**config.mk**
```make
export PLATFORM = asap7
export DESIGN_NAME = timer_prog
export DESIGN_NICKNAME = d
export VERILOG_FILES = /design/src/rtl/timer_prog.sv
export SDC_FILE = /design/constraint.sdc
export NUM_CORES = 1
export LEC_CHECK = 0
export ABC_AREA = 1
export ABC_CLOCK_PERIOD_IN_PS = 550
export BUFFER_PORTS_ARGS = -buffer_cell BUFx2_ASAP7_75t_R
export CAP_MARGIN = 20
export CORE_ASPECT_RATIO = 0.5
export CORE_MARGIN = 1
export CORE_UTILIZATION = 62
export CORNER = BC
export DETAILED_ROUTE_END_ITERATION = 16
export PLACE_DENSITY_LB_ADDON = 0.12
export SLEW_MARGIN = 20
export SYNTH_ARGS = -nofsm -noshare
export SYNTH_HDL_FRONTEND = slang
export SYNTH_SLANG_ARGS = --single-unit
```
**constraint.sdc**
```tcl
# times in ps, capacitances in fF
create_clock -name clk -period 550 [get_ports clk]
set_input_delay 55 -clock clk [delete_from_list [all_inputs] [get_ports clk]]
set_output_delay 55 -clock clk [all_outputs]
set_load 3 [all_outputs]
```
**src/rtl/timer_prog.sv**
```systemverilog
// timer_prog: CH independent N-bit timers (one-shot/periodic) sharing a PW-bit prescaler.
// Define TIMER_PROG_IRQ_EN to add sticky per-channel flags, irq_clr and a combined irq.
module timer_prog #(
    parameter int N  = 6,
    parameter int CH = 2,
    parameter int PW = 4
) (
    input  logic            clk,
    input  logic            res,
    input  logic            en,
    input  logic [PW-1:0]   presc,
    input  logic [CH-1:0]   start,
    input  logic [CH-1:0]   stop,
    input  logic [CH-1:0]   mode,
    input  logic [CH*N-1:0] t_max,
    output logic [CH*N-1:0] t,
    output logic [CH-1:0]   busy,
    output logic [CH-1:0]   done
`ifdef TIMER_PROG_IRQ_EN
    ,
    input  logic [CH-1:0]   irq_clr,
    output logic [CH-1:0]   flag,
    output logic            irq
`endif
);

    typedef enum logic {IDLE, RUN} state_t;

    localparam logic [N-1:0]  CNT_ONE = N'(1);
    localparam logic [PW-1:0] P_ONE   = PW'(1);

    logic [PW-1:0] p_q;
    logic          tick;

    // ">=" rather than "==" so lowering presc below the running count wraps at once
    assign tick = en && (p_q >= presc);

    always_ff @(posedge clk or posedge res) begin
        if (res) begin
            p_q <= '0;
        end else if (en) begin
            p_q <= tick ? '0 : p_q + P_ONE;
        end
    end

    for (genvar i = 0; i < CH; i++) begin : g_ch
        state_t       state_q, state_d;
        logic [N-1:0] cnt_q, cnt_d;
        logic [N-1:0] tmax_q, tmax_d;
        logic         mode_q, mode_d;
        logic         done_q, done_d;

        always_ff @(posedge clk or posedge res) begin
            if (res) begin
                state_q <= IDLE;
                cnt_q   <= '0;
                tmax_q  <= '0;
                mode_q  <= 1'b0;
                done_q  <= 1'b0;
            end else begin
                state_q <= state_d;
                cnt_q   <= cnt_d;
                tmax_q  <= tmax_d;
                mode_q  <= mode_d;
                done_q  <= done_d;
            end
        end

        // Priority: stop, then start, then terminal count.
        always_comb begin
            state_d = state_q;
            cnt_d   = cnt_q;
            tmax_d  = tmax_q;
            mode_d  = mode_q;
            done_d  = 1'b0;
            if (stop[i]) begin
                state_d = IDLE;
            end else if (start[i]) begin
                state_d = RUN;
                cnt_d   = '0;
                tmax_d  = t_max[i*N +: N];
                mode_d  = mode[i];
            end else if (state_q == RUN && tick) begin
                if (cnt_q != tmax_q) begin
                    cnt_d = cnt_q + CNT_ONE;
                end else begin
                    done_d = 1'b1;
                    if (mode_q) begin
                        cnt_d = '0;
                    end else begin
                        state_d = IDLE;
                    end
                end
            end
        end

        assign t[i*N +: N] = cnt_q;
        assign busy[i]     = (state_q == RUN);
        assign done[i]     = done_q;
    end

`ifdef TIMER_PROG_IRQ_EN
    logic [CH-1:0] flag_q;

    always_ff @(posedge clk or posedge res) begin
        if (res) begin
            flag_q <= '0;
        end else begin
            flag_q <= done | (flag_q & ~irq_clr);
        end
    end

    assign flag = flag_q;
    assign irq  = |flag_q;
`endif

endmodule

```
**Yosys cells after proc, flatten, opt, wreduce, memory -nomap -nowiden**

Cells that the tools add are included.
Widths: inputs -> output; s select.

- Output and inout port bits: 16
- Input port bits: 25
- Word-level logic and storage cells: 65
- Flip-flop bits (word level): 34

- Bitwise gates (word level): 2
- Magnitude comparators: 1
- Reduce and logical (&&, ||, !) cells: 15
- Mux-type cells: 27
- Eq/ne operators: 6
- $add $sub $neg: 3

Operators with widths:

| cell | count |
|---|---|
| $mux 6 | 8 |
| $mux 1 | 18 |
| $add 6x1->6 const B | 2 |
| $ne 3x3->1 const B | 4 |
| $ne 6x6->1 | 2 |
| $reduce_and 3->1 | 4 |
| $reduce_bool 3->1 | 4 |
| $add 4x1->4 const B | 1 |
| $ge 4x4->1 | 1 |
| $mux 4 | 1 |
| $reduce_and 2->1 | 2 |
| $reduce_bool 2->1 | 2 |
| $logic_and 1x1->1 | 3 |
| $not 1->1 | 2 |

**Depth between registers and ports, before layout**

Gate-level depths: netlist of the first run.

- Depth after elaboration: 6
- Gate-level depth with buffers: 9
- Gate-level depth less buffers: 8

**Worst setup path after synthesis of the first run**

No wires, ideal clock.

- Path kind: register to register
- From: register p_q[2]
- To: register g_ch[0].cnt_q[0]
- Required time: 534.9 ps
- Path buffers: 1
- Setup time: 15.1 ps
- Cell stages (with the launch flop): 9
- Setup slack: 354.7 ps
- Period minus slack after synthesis: 195.3 ps
- Arrival: 180.2 ps
- Path through: DFFASRHQNx1 -> XNOR2x2 -> NOR2x1 -> AOI21x1 -> NOR2x2 -> NOR2x2 -> OR2x2 -> BUFx6f -> OAI21x1

- Cells in the longest elaborated chain, start to end: 5

Ends and longest elaborated chain:

| item | line | text |
|---|---|---|
| from (decl) | 32 | `logic [PW-1:0] p_q;` |
| from (signal assigned) | 42 | `p_q <= tick ? '0 : p_q + P_ONE;` |
| $ge 4x4->1 | 36 | `assign tick = en && (p_q >= presc);` |
| $logic_and 1x1->1 | 36 |  |
| $logic_and 1x1->1 | 83 | `end else if (state_q == RUN && tick) begin` |
| $reduce_bool 2->1 (no line) | n/a |  |
| $reduce_and 3->1 (no line) | n/a |  |
| to (signal assigned) | 62 | `cnt_q <= cnt_d;` |
| to (decl) | 48 | `logic [N-1:0] cnt_q, cnt_d;` |

Every way passes these cells.
A chain may end at the register's enable or synchronous reset.

**Final worst setup path of the first run**

- From: register p_q[1]
- To: register g_ch[0].cnt_q[2]

The elaborated chain is that of the path after synthesis.

==> impl_metrics.tcl, run 1 <==
set metrics [dict create \
    first_pass_iters 3 \
    num_rows 18 \
    finClkSkew_ps 3.27 \
    grt_use_total 0.0799 \
    ys_seq_area_frac 0.394 \
    htree_levels 2 \
    overflow 0 \
    grt_max_degree 35 \
    syn_avg_cell_area_sq_um 0.135 \
    final_common_cell "BUFx2" \
    final_max_slew_viol_count 0 \
    dr_wl_m3_um 264 \
    drt-total-wl_um 519 \
    setup_viol 0 \
    cts_buffers 5 \
    clock_latency_ps 38 \
    drt_iter0_drc 40 \
    drt-m2-wl_um 174 \
    num_vias 2146 \
    fill_cells 257 \
    placed_area_sq_um 37.4 \
    diodes 0 \
    dp.cells 343 \
    postCtsResizedCells 0 \
    hp-start "t_max[0]" \
    cp-end-kind "flip-flop" \
    tightest_slew_ps 204 \
    cp_max_fo 7 \
    cts-hold-fix-buffers 0 \
    yosys_warnings 1 \
    clockBufferDepth 2 \
    gp_congestion 0.520 \
    wl_per_cell_um 1.48 \
    cts_setup_buffers 0 \
    synth_ff_type "DFFASRHQNx1" \
    min-delay-path-class "in2reg" \
    ys_seq_elements 34 \
    netlist_area_sq_um 32.7 \
    portBuffers 40 \
    final_core_util 0.772 \
    instances_no_fill 351 \
    numClockSinks 34 \
    ys_async_sr_fraction 1.00 \
    synth_comb_area_leader "simple AND/OR/NAND/NOR gates" \
    drc_errors 0 \
    peakVddDrop_mv 3.87 \
    die_h_um 7.13 \
    grt_pass1_vias 2180 \
    path_clk_slew_ps 24 \
    reg2reg_from "p_q[1]" \
    grt_first_pass_wirelength_um 907 \
    post-route-period-util 0.381 \
    hold_viol 0 \
    ant_nets 0 \
    dp_hpwl_um 427 \
    status "completed" \
    powerDensity_mw_per_mm2 8400 \
    dieArea_sq_um 87.5 \
    core_area_sq_um 49.6 \
    synth_xor_area_frac 0.133 \
    max_freq_mhz 4770 \
    syn-instance-count 242 \
    final_cell_area_sq_um 38.3 \
    worstPathArrival_ps 234 \
    setup.worst_path.class "reg2reg" \
    drive_gt1_frac 0.273 \
    synth-compound-area-share 0.130 \
    synth.distinct_cells 24 \
    ioPinCount 41 \
    wl_m4_um 53 \
    post-route-min-period_ps 209 \
    start_util 0.659 \
    area_growth_syn_to_layout_pct 17.1 \
    r2r_slack_ps 341 \
    synth_fa_ha_area_frac 0 \
    layout_common_cells "BUFx2 (46), NAND2x1 (37), INVx1 (35)" \
    clockRootBuffer "BUFx2" \
    rsz0062_at_grt "no" \
    cts_tree "built" \
    fin_setup_tns_ps 0 \
    nNetsFinal 339 \
    viasPerCell 6.11 \
    startpoint "p_q[1]" \
    slew_headroom 0.362 \
    die_width_um 12.3 \
    p_leak_nw 19.5 \
    max_cap_viol_count 0 \
    critPathRequiredTime_ps 575 \
    startpoint_type "flip-flop" \
    yosys.area_share.simple 0.273 \
]
-- where the power goes --
part	internal [mW]	switching (mW)	leakage [nW]	total, mW
clock network	0.0349	0.0309	0.641	0.0658
logic	0.0674	0.0754	15.1	0.143
registers	0.0909	0.0224	3.73	0.113
total	0.193	0.129	19.5	0.322
-- synthesized netlist by cell type, types with 2 or more instances --
master / n / area, sq um
NAND2x1: 37 / 3.24
INVx1: 35 / 1.53
DFFASRHQNx1: 34 / 12.9
NOR2x1: 34 / 2.97
XOR2x2: 20 / 3.21
AO21x1: 18 / 1.57
OAI21x1: 17 / 1.98
AND3x1: 8 / 0.700
BUFx2: 7 / 0.510
AOI21x1: 5 / 0.583
XNOR2x2: 5 / 0.802
AND2x2: 4 / 0.350
NOR2x2: 4 / 0.583
NAND2x2: 2 / 0.292
NOR3x1: 2 / 0.321
XNOR2x1: 2 / 0.350
-- state kept, by name, summed over array words and instances (netlist names) --
| name | cells |
|---|---|
| g_ch.state_q | 2 |
| g_ch.tmax_q | 12 |
| g_ch.done_q | 2 |
| g_ch.cnt_q | 12 |
| p_q | 4 |
| g_ch.mode_q | 2 |
-- kinds of logic (layout without fill, tap and decap cells) --
logic type	Yosys count	count (layout)
other cells	1	34
xor+xnor	27	27
simple gates	95	95
flops	34	34
buf+inv	44	84
compound gates	41	41
-- per-stage QoR --
stage                     setup slack (ps)  total power, mW  hold slack [ps]
after global routing                   333            0.333             25.1
after global placement                 335            0.255             50.3
final                                  341            0.322             27.1
after CTS                              341            0.322             26.9
after floorplan                        355            0.238             48.4
after detailed placement               331            0.258             50.6
-- worst max-delay path: stages, from the launching register on --
cell and delay [ps]:
DFFASRHQNx1 56, NAND2x1 21, INVx1 9, OAI21x1 11
AOI21x1 17, NOR2x2 16, NOR2x2 18, OR2x2 33
OAI21x1 12
-- routing by layer --
metal,up-vias,share of wire,global-route usage
M7,-,0,0
M6,0,0,0
M5,0,0.050,0.0294
M4,30,0.10,0.0315
M3,132,0.51,0.170
M2,1141,0.34,0.160
M1,843,-,-
-- layout make-up --
class | instances | area, sq um | area share
well taps | 36 | 1.05 | 0.0274
inverters | 36 | 1.59 | 0.0415
tie cells | 34 | 1.49 | 0.0388
repair buffers | 40 | 2.92 | 0.0762
flip-flops and latches | 34 | 12.9 | 0.337
multi-input cells | 163 | 17.5 | 0.457
clock buffers | 8 | 0.846 | 0.0221
-- path summary, 6_finish.rpt --
check,endpoint,cells past startpoint
hold / removal,g_ch[0].tmax_q[0],2
min in group asynchronous,g_ch[0].done_q,2
setup / recovery,g_ch[0].cnt_q[2],8
hold reg to reg,g_ch[0].state_q,3
setup reg to reg,g_ch[0].cnt_q[2],8
max in group asynchronous,g_ch[1].tmax_q[2],2
(Power assumes the default switching activity.)
==> inputs of run 2 (changes only) <==
ABC_AREA = 0   (was 1)
ABC_CLOCK_PERIOD_IN_PS = 170   (was 550)
CORE_UTILIZATION = 51   (was 62)
clock period = 170 ps   (was 550 ps; I/O delays follow)
==> impl_metrics.tcl, run 2 <==
set metrics [dict create \
    status "finished, violations left" \
    failed_checks "negative setup slack" \
    max_cap_viol_count 0 \
    viasPerCell 6.42 \
    r2r_slack_ps -23 \
    synth.distinct_cells 34 \
    critPathRequiredTime_ps 207 \
    finClkSkew_ps 2.08 \
    die_h_um 7.56 \
    placed_area_sq_um 40.4 \
    clockBufferDepth 2 \
    dieArea_sq_um 99.0 \
    cp_max_fo 6 \
    final_core_util 0.743 \
    pre_cts_ws_ps -20.9 \
    ant_nets 0 \
    startpoint_type "flip-flop" \
    yosys_warnings 1 \
    syn-instance-count 224 \
    synth_area_leader_cell "DFFASRHQNx1" \
    cts_buffers 5 \
    layout_setup_ws_ps -23.0 \
    final_max_slew_viol_count 0 \
    drt-total-wl_um 675 \
    worstPathArrival_ps 230 \
    num_rows 20 \
    dp_hpwl_um 513 \
    path_clk_slew_ps 16 \
    rsz0062_at_grt "yes" \
    wl_per_cell_um 1.61 \
    ys_async_sr_fraction 1.00 \
    final_common_cell "BUFx2" \
    synth_area_leaders "DFFASRHQNx1 (41%), OA21x2 (5.8%), NAND2x1 (4.7%)" \
    setup.worst_path.class "reg2reg" \
    post-route-min-period_ps 193 \
    powerDensity_mw_per_mm2 24700 \
    grt_pass1_vias 2575 \
    grt_first_pass_wirelength_um 1130 \
    layout_common_cells "BUFx2 (70), BUFx3 (49), DFFASRHQNx1 (34), TIEHIx1 (34), INVx1 (27)" \
    clockRootBuffer "BUFx4" \
    overflow 0 \
    ys_seq_area_frac 0.409 \
    portBuffers 40 \
    syn_avg_cell_area_sq_um 0.141 \
    cp-end-kind "flip-flop" \
    diodes 0 \
    synth_top_area_share 0.409 \
    min-delay-path-class "in2reg" \
    slew_headroom 0.716 \
    area_growth_syn_to_layout_pct 41.0 \
    htree_levels 2 \
    start_util 0.527 \
    hold_viol 0 \
    hold_depth 3 \
    max_freq_mhz 5180 \
    grt_max_degree 22 \
    numClockSinks 34 \
    first_pass_iters 3 \
    cts_tree "built" \
    synth_common_cells "DFFASRHQNx1 (34), INVx1 (29), OA21x2 (18), NAND2x1 (17)" \
    nNetsFinal 403 \
    ys_seq_elements 34 \
    top_regs "g_ch.cnt_q (12), g_ch.tmax_q (12), p_q (4)" \
    grt_use_total 0.0856 \
    clock_latency_ps 41 \
    drc_errors 0 \
    post-route-period-util 1.14 \
    num_vias 2690 \
    p_leak_nw 25.9 \
    drive_gt1_frac 0.525 \
    netlist_area_sq_um 31.5 \
    die_width_um 13.1 \
    synth_ff_type "DFFASRHQNx1" \
    whs_ps 0.889 \
    rr_worst_depth 5 \
    yosys.cell_count.top_type "DFFASRHQNx1" \
    tightest_slew_ps 90.8 \
    ioPinCount 41 \
    final_cell_area_sq_um 44.4 \
    setup_viol 19 \
    core_area_sq_um 59.8 \
    gp_congestion 0.559 \
    drt_iter0_drc 19 \
    peakVddDrop_mv 10.8 \
]
-- run 2: cell count changes after synthesis, sizes merged, moves of 5 or more --
| cell | delta |
|---|---|
| NAND2 | -22 |
| NOR2 | -29 |
| OR3 | +7 |
| OA21 | +17 |
| AND5 | +8 |
| XOR2 | -11 |
| OR4 | +8 |
| INV | -7 |
| OA211 | +10 |
| AND2 | +5 |
| OAI21 | -12 |
| AO21 | -7 |
-- run 2: final timing paths --
| kind | from | to |
|---|---|---|
| max reg2reg | p_q[2] | g_ch[0].cnt_q[1] |
| min in group asynchronous | res | g_ch[0].cnt_q[0] |
| max | p_q[2] | g_ch[0].cnt_q[1] |
| min reg2reg | g_ch[0].state_q | g_ch[0].done_q |
| min | t_max[11] | g_ch[1].tmax_q[5] |
| max in group asynchronous | res | g_ch[1].state_q |
-- run 2: worst max-delay path, cell delays in order (launching register included) --
cell,delay (ps)
DFFASRHQNx1,46
XNOR2x2,27
OR4x2,37
AO32x1,28
OR4x1,27
AO32x1,22
-- run 2: cell type report --
class / count / area, sq um
Fill cell: 317 / 15.4
Tie cell: 34 / 1.49
Clock buffer: 8 / 1.04
Tap cell: 40 / 1.17
Inverter: 29 / 1.30
Multi-Input combinational cell: 152 / 16.7
Sequential cell: 34 / 12.9
Timing Repair Buffer: 122 / 9.80
-- run 2: cells by family (layout without fill, tap and decap cells) --
logic type / count (synthesis) / in the layout / share of synthesized area
compound gates: 56 / 56 / 0.198
xor+xnor: 18 / 18 / 0.0922
fa+ha+maj: 1 / 1 / 0.00417
buf+inv: 37 / 159 / 0.0607
flops: 34 / 34 / 0.409
other cells: 1 / 34 / 0.00139
simple gates: 77 / 77 / 0.234
-- run 2: timing repair --
| action | CTS | global route |
|---|---|---|
| gates cloned | 0 | 0 |
| setup buffers | 3 | 2 |
| hold buffers | 27 | 4 |
| endpoints found under the hold margin | 30 | 4 |
| setup endpoints to repair | 17 | 21 |
| resized for setup | 4 | 4 |
| pin swaps | 12 | 5 |
-- run 2: through the flow --
stage	TNS, ps	std cells	total power, mW
CTS	-282	413	1.08
global placement	-219	375	0.784
finish	-320	419	1.10
detailed placement	-258	375	0.791
floorplan	-324	257	0.648
global route	-378	419	1.13
-- run 2: power by group --
group | internal (mW) | total [mW] | switching [mW] | leakage (nW)
Sequential | 0.294 | 0.330 | 0.0359 | 3.83
Combinational | 0.296 | 0.513 | 0.217 | 21.2
Clock | 0.149 | 0.256 | 0.106 | 0.837
Total | 0.739 | 1.10 | 0.359 | 25.9
-- run 2: routing by layer --
layer,wire length [um],global-route usage
M6,0,0
M5,24,0.0209
M7,0,0
M2,275,0.196
M3,322,0.169
M4,53,0.0327
==> inputs of run 3 (changes only) <==
--- a/config.mk
+++ b/config.mk
@@ -9,3 +9,3 @@
 export ABC_CLOCK_PERIOD_IN_PS = 170
-export BUFFER_PORTS_ARGS = -buffer_cell BUFx2_ASAP7_75t_R
+export BUFFER_PORTS_ARGS = -buffer_cell BUFx4_ASAP7_75t_R
 export CAP_MARGIN = 20
@@ -17,2 +17,3 @@
 export PLACE_DENSITY_LB_ADDON = 0.12
+export SETUP_SLACK_MARGIN = 40.0
 export SLEW_MARGIN = 20
==> constraint.sdc (replaced) <==
# times in ps, capacitances in fF
create_clock -name clk -period 170 [get_ports clk]
set_input_delay 34 -clock clk [delete_from_list [all_inputs] [get_ports clk]]
set_output_delay 34 -clock clk [all_outputs]
set_load 3 [all_outputs]
==> impl_metrics.tcl, run 3 (synthesis results as in run 2) <==
set metrics [dict create \
    layout_common_cells "BUFx3 (75), DFFASRHQNx1 (34), TIEHIx1 (34), BUFx4 (29), BUFx6f (22)" \
    num_rows 20 \
    dieArea_sq_um 99.0 \
    reg2reg_from "g_ch[0].cnt_q[2]" \
    tightest_slew_ps 75.7 \
    p_leak_nw 32.0 \
    powerDensity_mw_per_mm2 24300 \
    fill_cells 307 \
    worstPathArrival_ps 233 \
    overflow 0 \
    setup_viol 27 \
    cts_buffers 5 \
    drt-total-wl_um 723 \
    die_h_um 7.56 \
    portBuffers 40 \
    min-delay-path-class "in2reg" \
    max_freq_mhz 5140 \
    viasPerCell 6.57 \
    clockRootBuffer "BUFx4" \
    hp-start "t_max[11]" \
    dp_hpwl_um 502 \
    wl_per_cell_um 1.71 \
    grt_use_total 0.0919 \
    slew_headroom 0.763 \
    grt_pass1_vias 2614 \
    area_growth_syn_to_layout_pct 50.3 \
    first_pass_iters 4 \
    numClockSinks 34 \
    finClkSkew_ps 2.78 \
    core_area_sq_um 59.8 \
    cts_tree "built" \
    layout_setup_ws_ps -24.4 \
    peakVddDrop_mv 10.8 \
    post-route-period-util 1.14 \
    instances_no_fill 422 \
    failed_checks "negative setup slack" \
    die_width_um 13.1 \
    status "finished, violations left" \
    final_common_cell "BUFx3" \
    nNetsFinal 406 \
    start_util 0.527 \
    startpoint_type "flip-flop" \
    register_area_sq_um 12.9 \
    diodes 0 \
    max_cap_viol_count 0 \
    final_max_slew_viol_count 0 \
    hold_viol 0 \
    drt_iter0_drc 57 \
    cp-end-kind "flip-flop" \
    cp_max_fo 2 \
    clockBufferDepth 2 \
    top_regs "g_ch.cnt_q (12), g_ch.tmax_q (12), p_q (4)" \
    startpoint "g_ch[0].cnt_q[2]" \
    dp.cells 379 \
    cts-hold-fix-buffers 0 \
    setup.worst_path.class "reg2reg" \
    multiInputGateArea_sq_um 16.7 \
    ant_nets 0 \
    drc_errors 0 \
    rsz0062_at_grt "yes" \
    ioPinCount 41 \
    grt_first_pass_wirelength_um 1190 \
    gp_congestion 0.571 \
    htree_levels 2 \
    power.total_mw 1.15 \
    post-route-min-period_ps 194 \
    num_vias 2771 \
    clock_latency_ps 42 \
    drive_gt1_frac 0.555 \
    grt_max_degree 35 \
    critPathRequiredTime_ps 208 \
    path_clk_slew_ps 19 \
]
run 3: cell types whose count changed in the layout (fill, tap and decap cells not counted), moves of 7 or more:
cell / previous run / this run
INVx3: 0 / 7
BUFx6f: 2 / 22
BUFx2: 70 / 0
BUFx4: 5 / 29
INVx1: 27 / 17
BUFx3: 49 / 75
run 3: path summary, 6_finish.rpt:
path                                      to  cells past startpoint  slack (ps)
min                        g_ch[1].tmax_q[5]                      2           9
min reg2reg                   g_ch[1].mode_q                      2          54
max in group asynchronous     g_ch[1].mode_q                      3         130
min in group asynchronous  g_ch[1].tmax_q[2]                      3          22
max                         g_ch[0].cnt_q[5]                      6         -24
max reg2reg                 g_ch[0].cnt_q[5]                      6         -24
run 3: area by class of cell:
cell class / count / area share
Multi-Input combinational cell: 152 / 0.353
Timing Repair Buffer: 125 / 0.268
Tie cell: 34 / 0.0314
Tap cell: 40 / 0.0247
Clock inverter: 3 / 0.00524
Clock buffer: 5 / 0.0108
Inverter: 29 / 0.0339
Sequential cell: 34 / 0.272
run 3: timing repair:
item                                    CTS  global route
endpoints found under the setup margin   36            36
resized for setup                        60             6
pin swaps                                16            12
setup buffers                            28             7
run 3: critical path, cell delays in order (launching register included):
cell,delay (ps)
DFFASRHQNx1,50
BUFx3,19
OR4x1,30
OR2x2,20
OA211x2,25
OR4x1,22
AO32x1,22
run 3: routing by layer:
metal	vias to the layer above	track usage	wire length, um
M7	-	0	0
M6	0	0	0
M5	0	0.0303	31
M4	34	0.0287	66
M3	165	0.186	355
M2	1505	0.204	270
M1	1067	-	-
run 3: power breakdown:
part | switching, mW | internal (mW)
clock | 0.119 | 0.0816
combinational | 0.239 | 0.379
sequential | 0.0378 | 0.293
run 3: metrics by stage:
step / area, sq um / TNS [ps] / utilization / hold WS (ps) / setup slack (ps)
finish: 47.3 / -399 / 0.791 / 8.91 / -24.4
global route: 47.3 / -490 / 0.791 / 6.80 / -28.0
CTS: 46.5 / -338 / 0.777 / 8.40 / -23.2
detailed placement: 41.9 / -386 / 0.701 / 52.0 / -30.0
global placement: 41.9 / -362 / 0.701 / 51.1 / -28.8
floorplan: 32.9 / -325 / - / 34.9 / -27.2
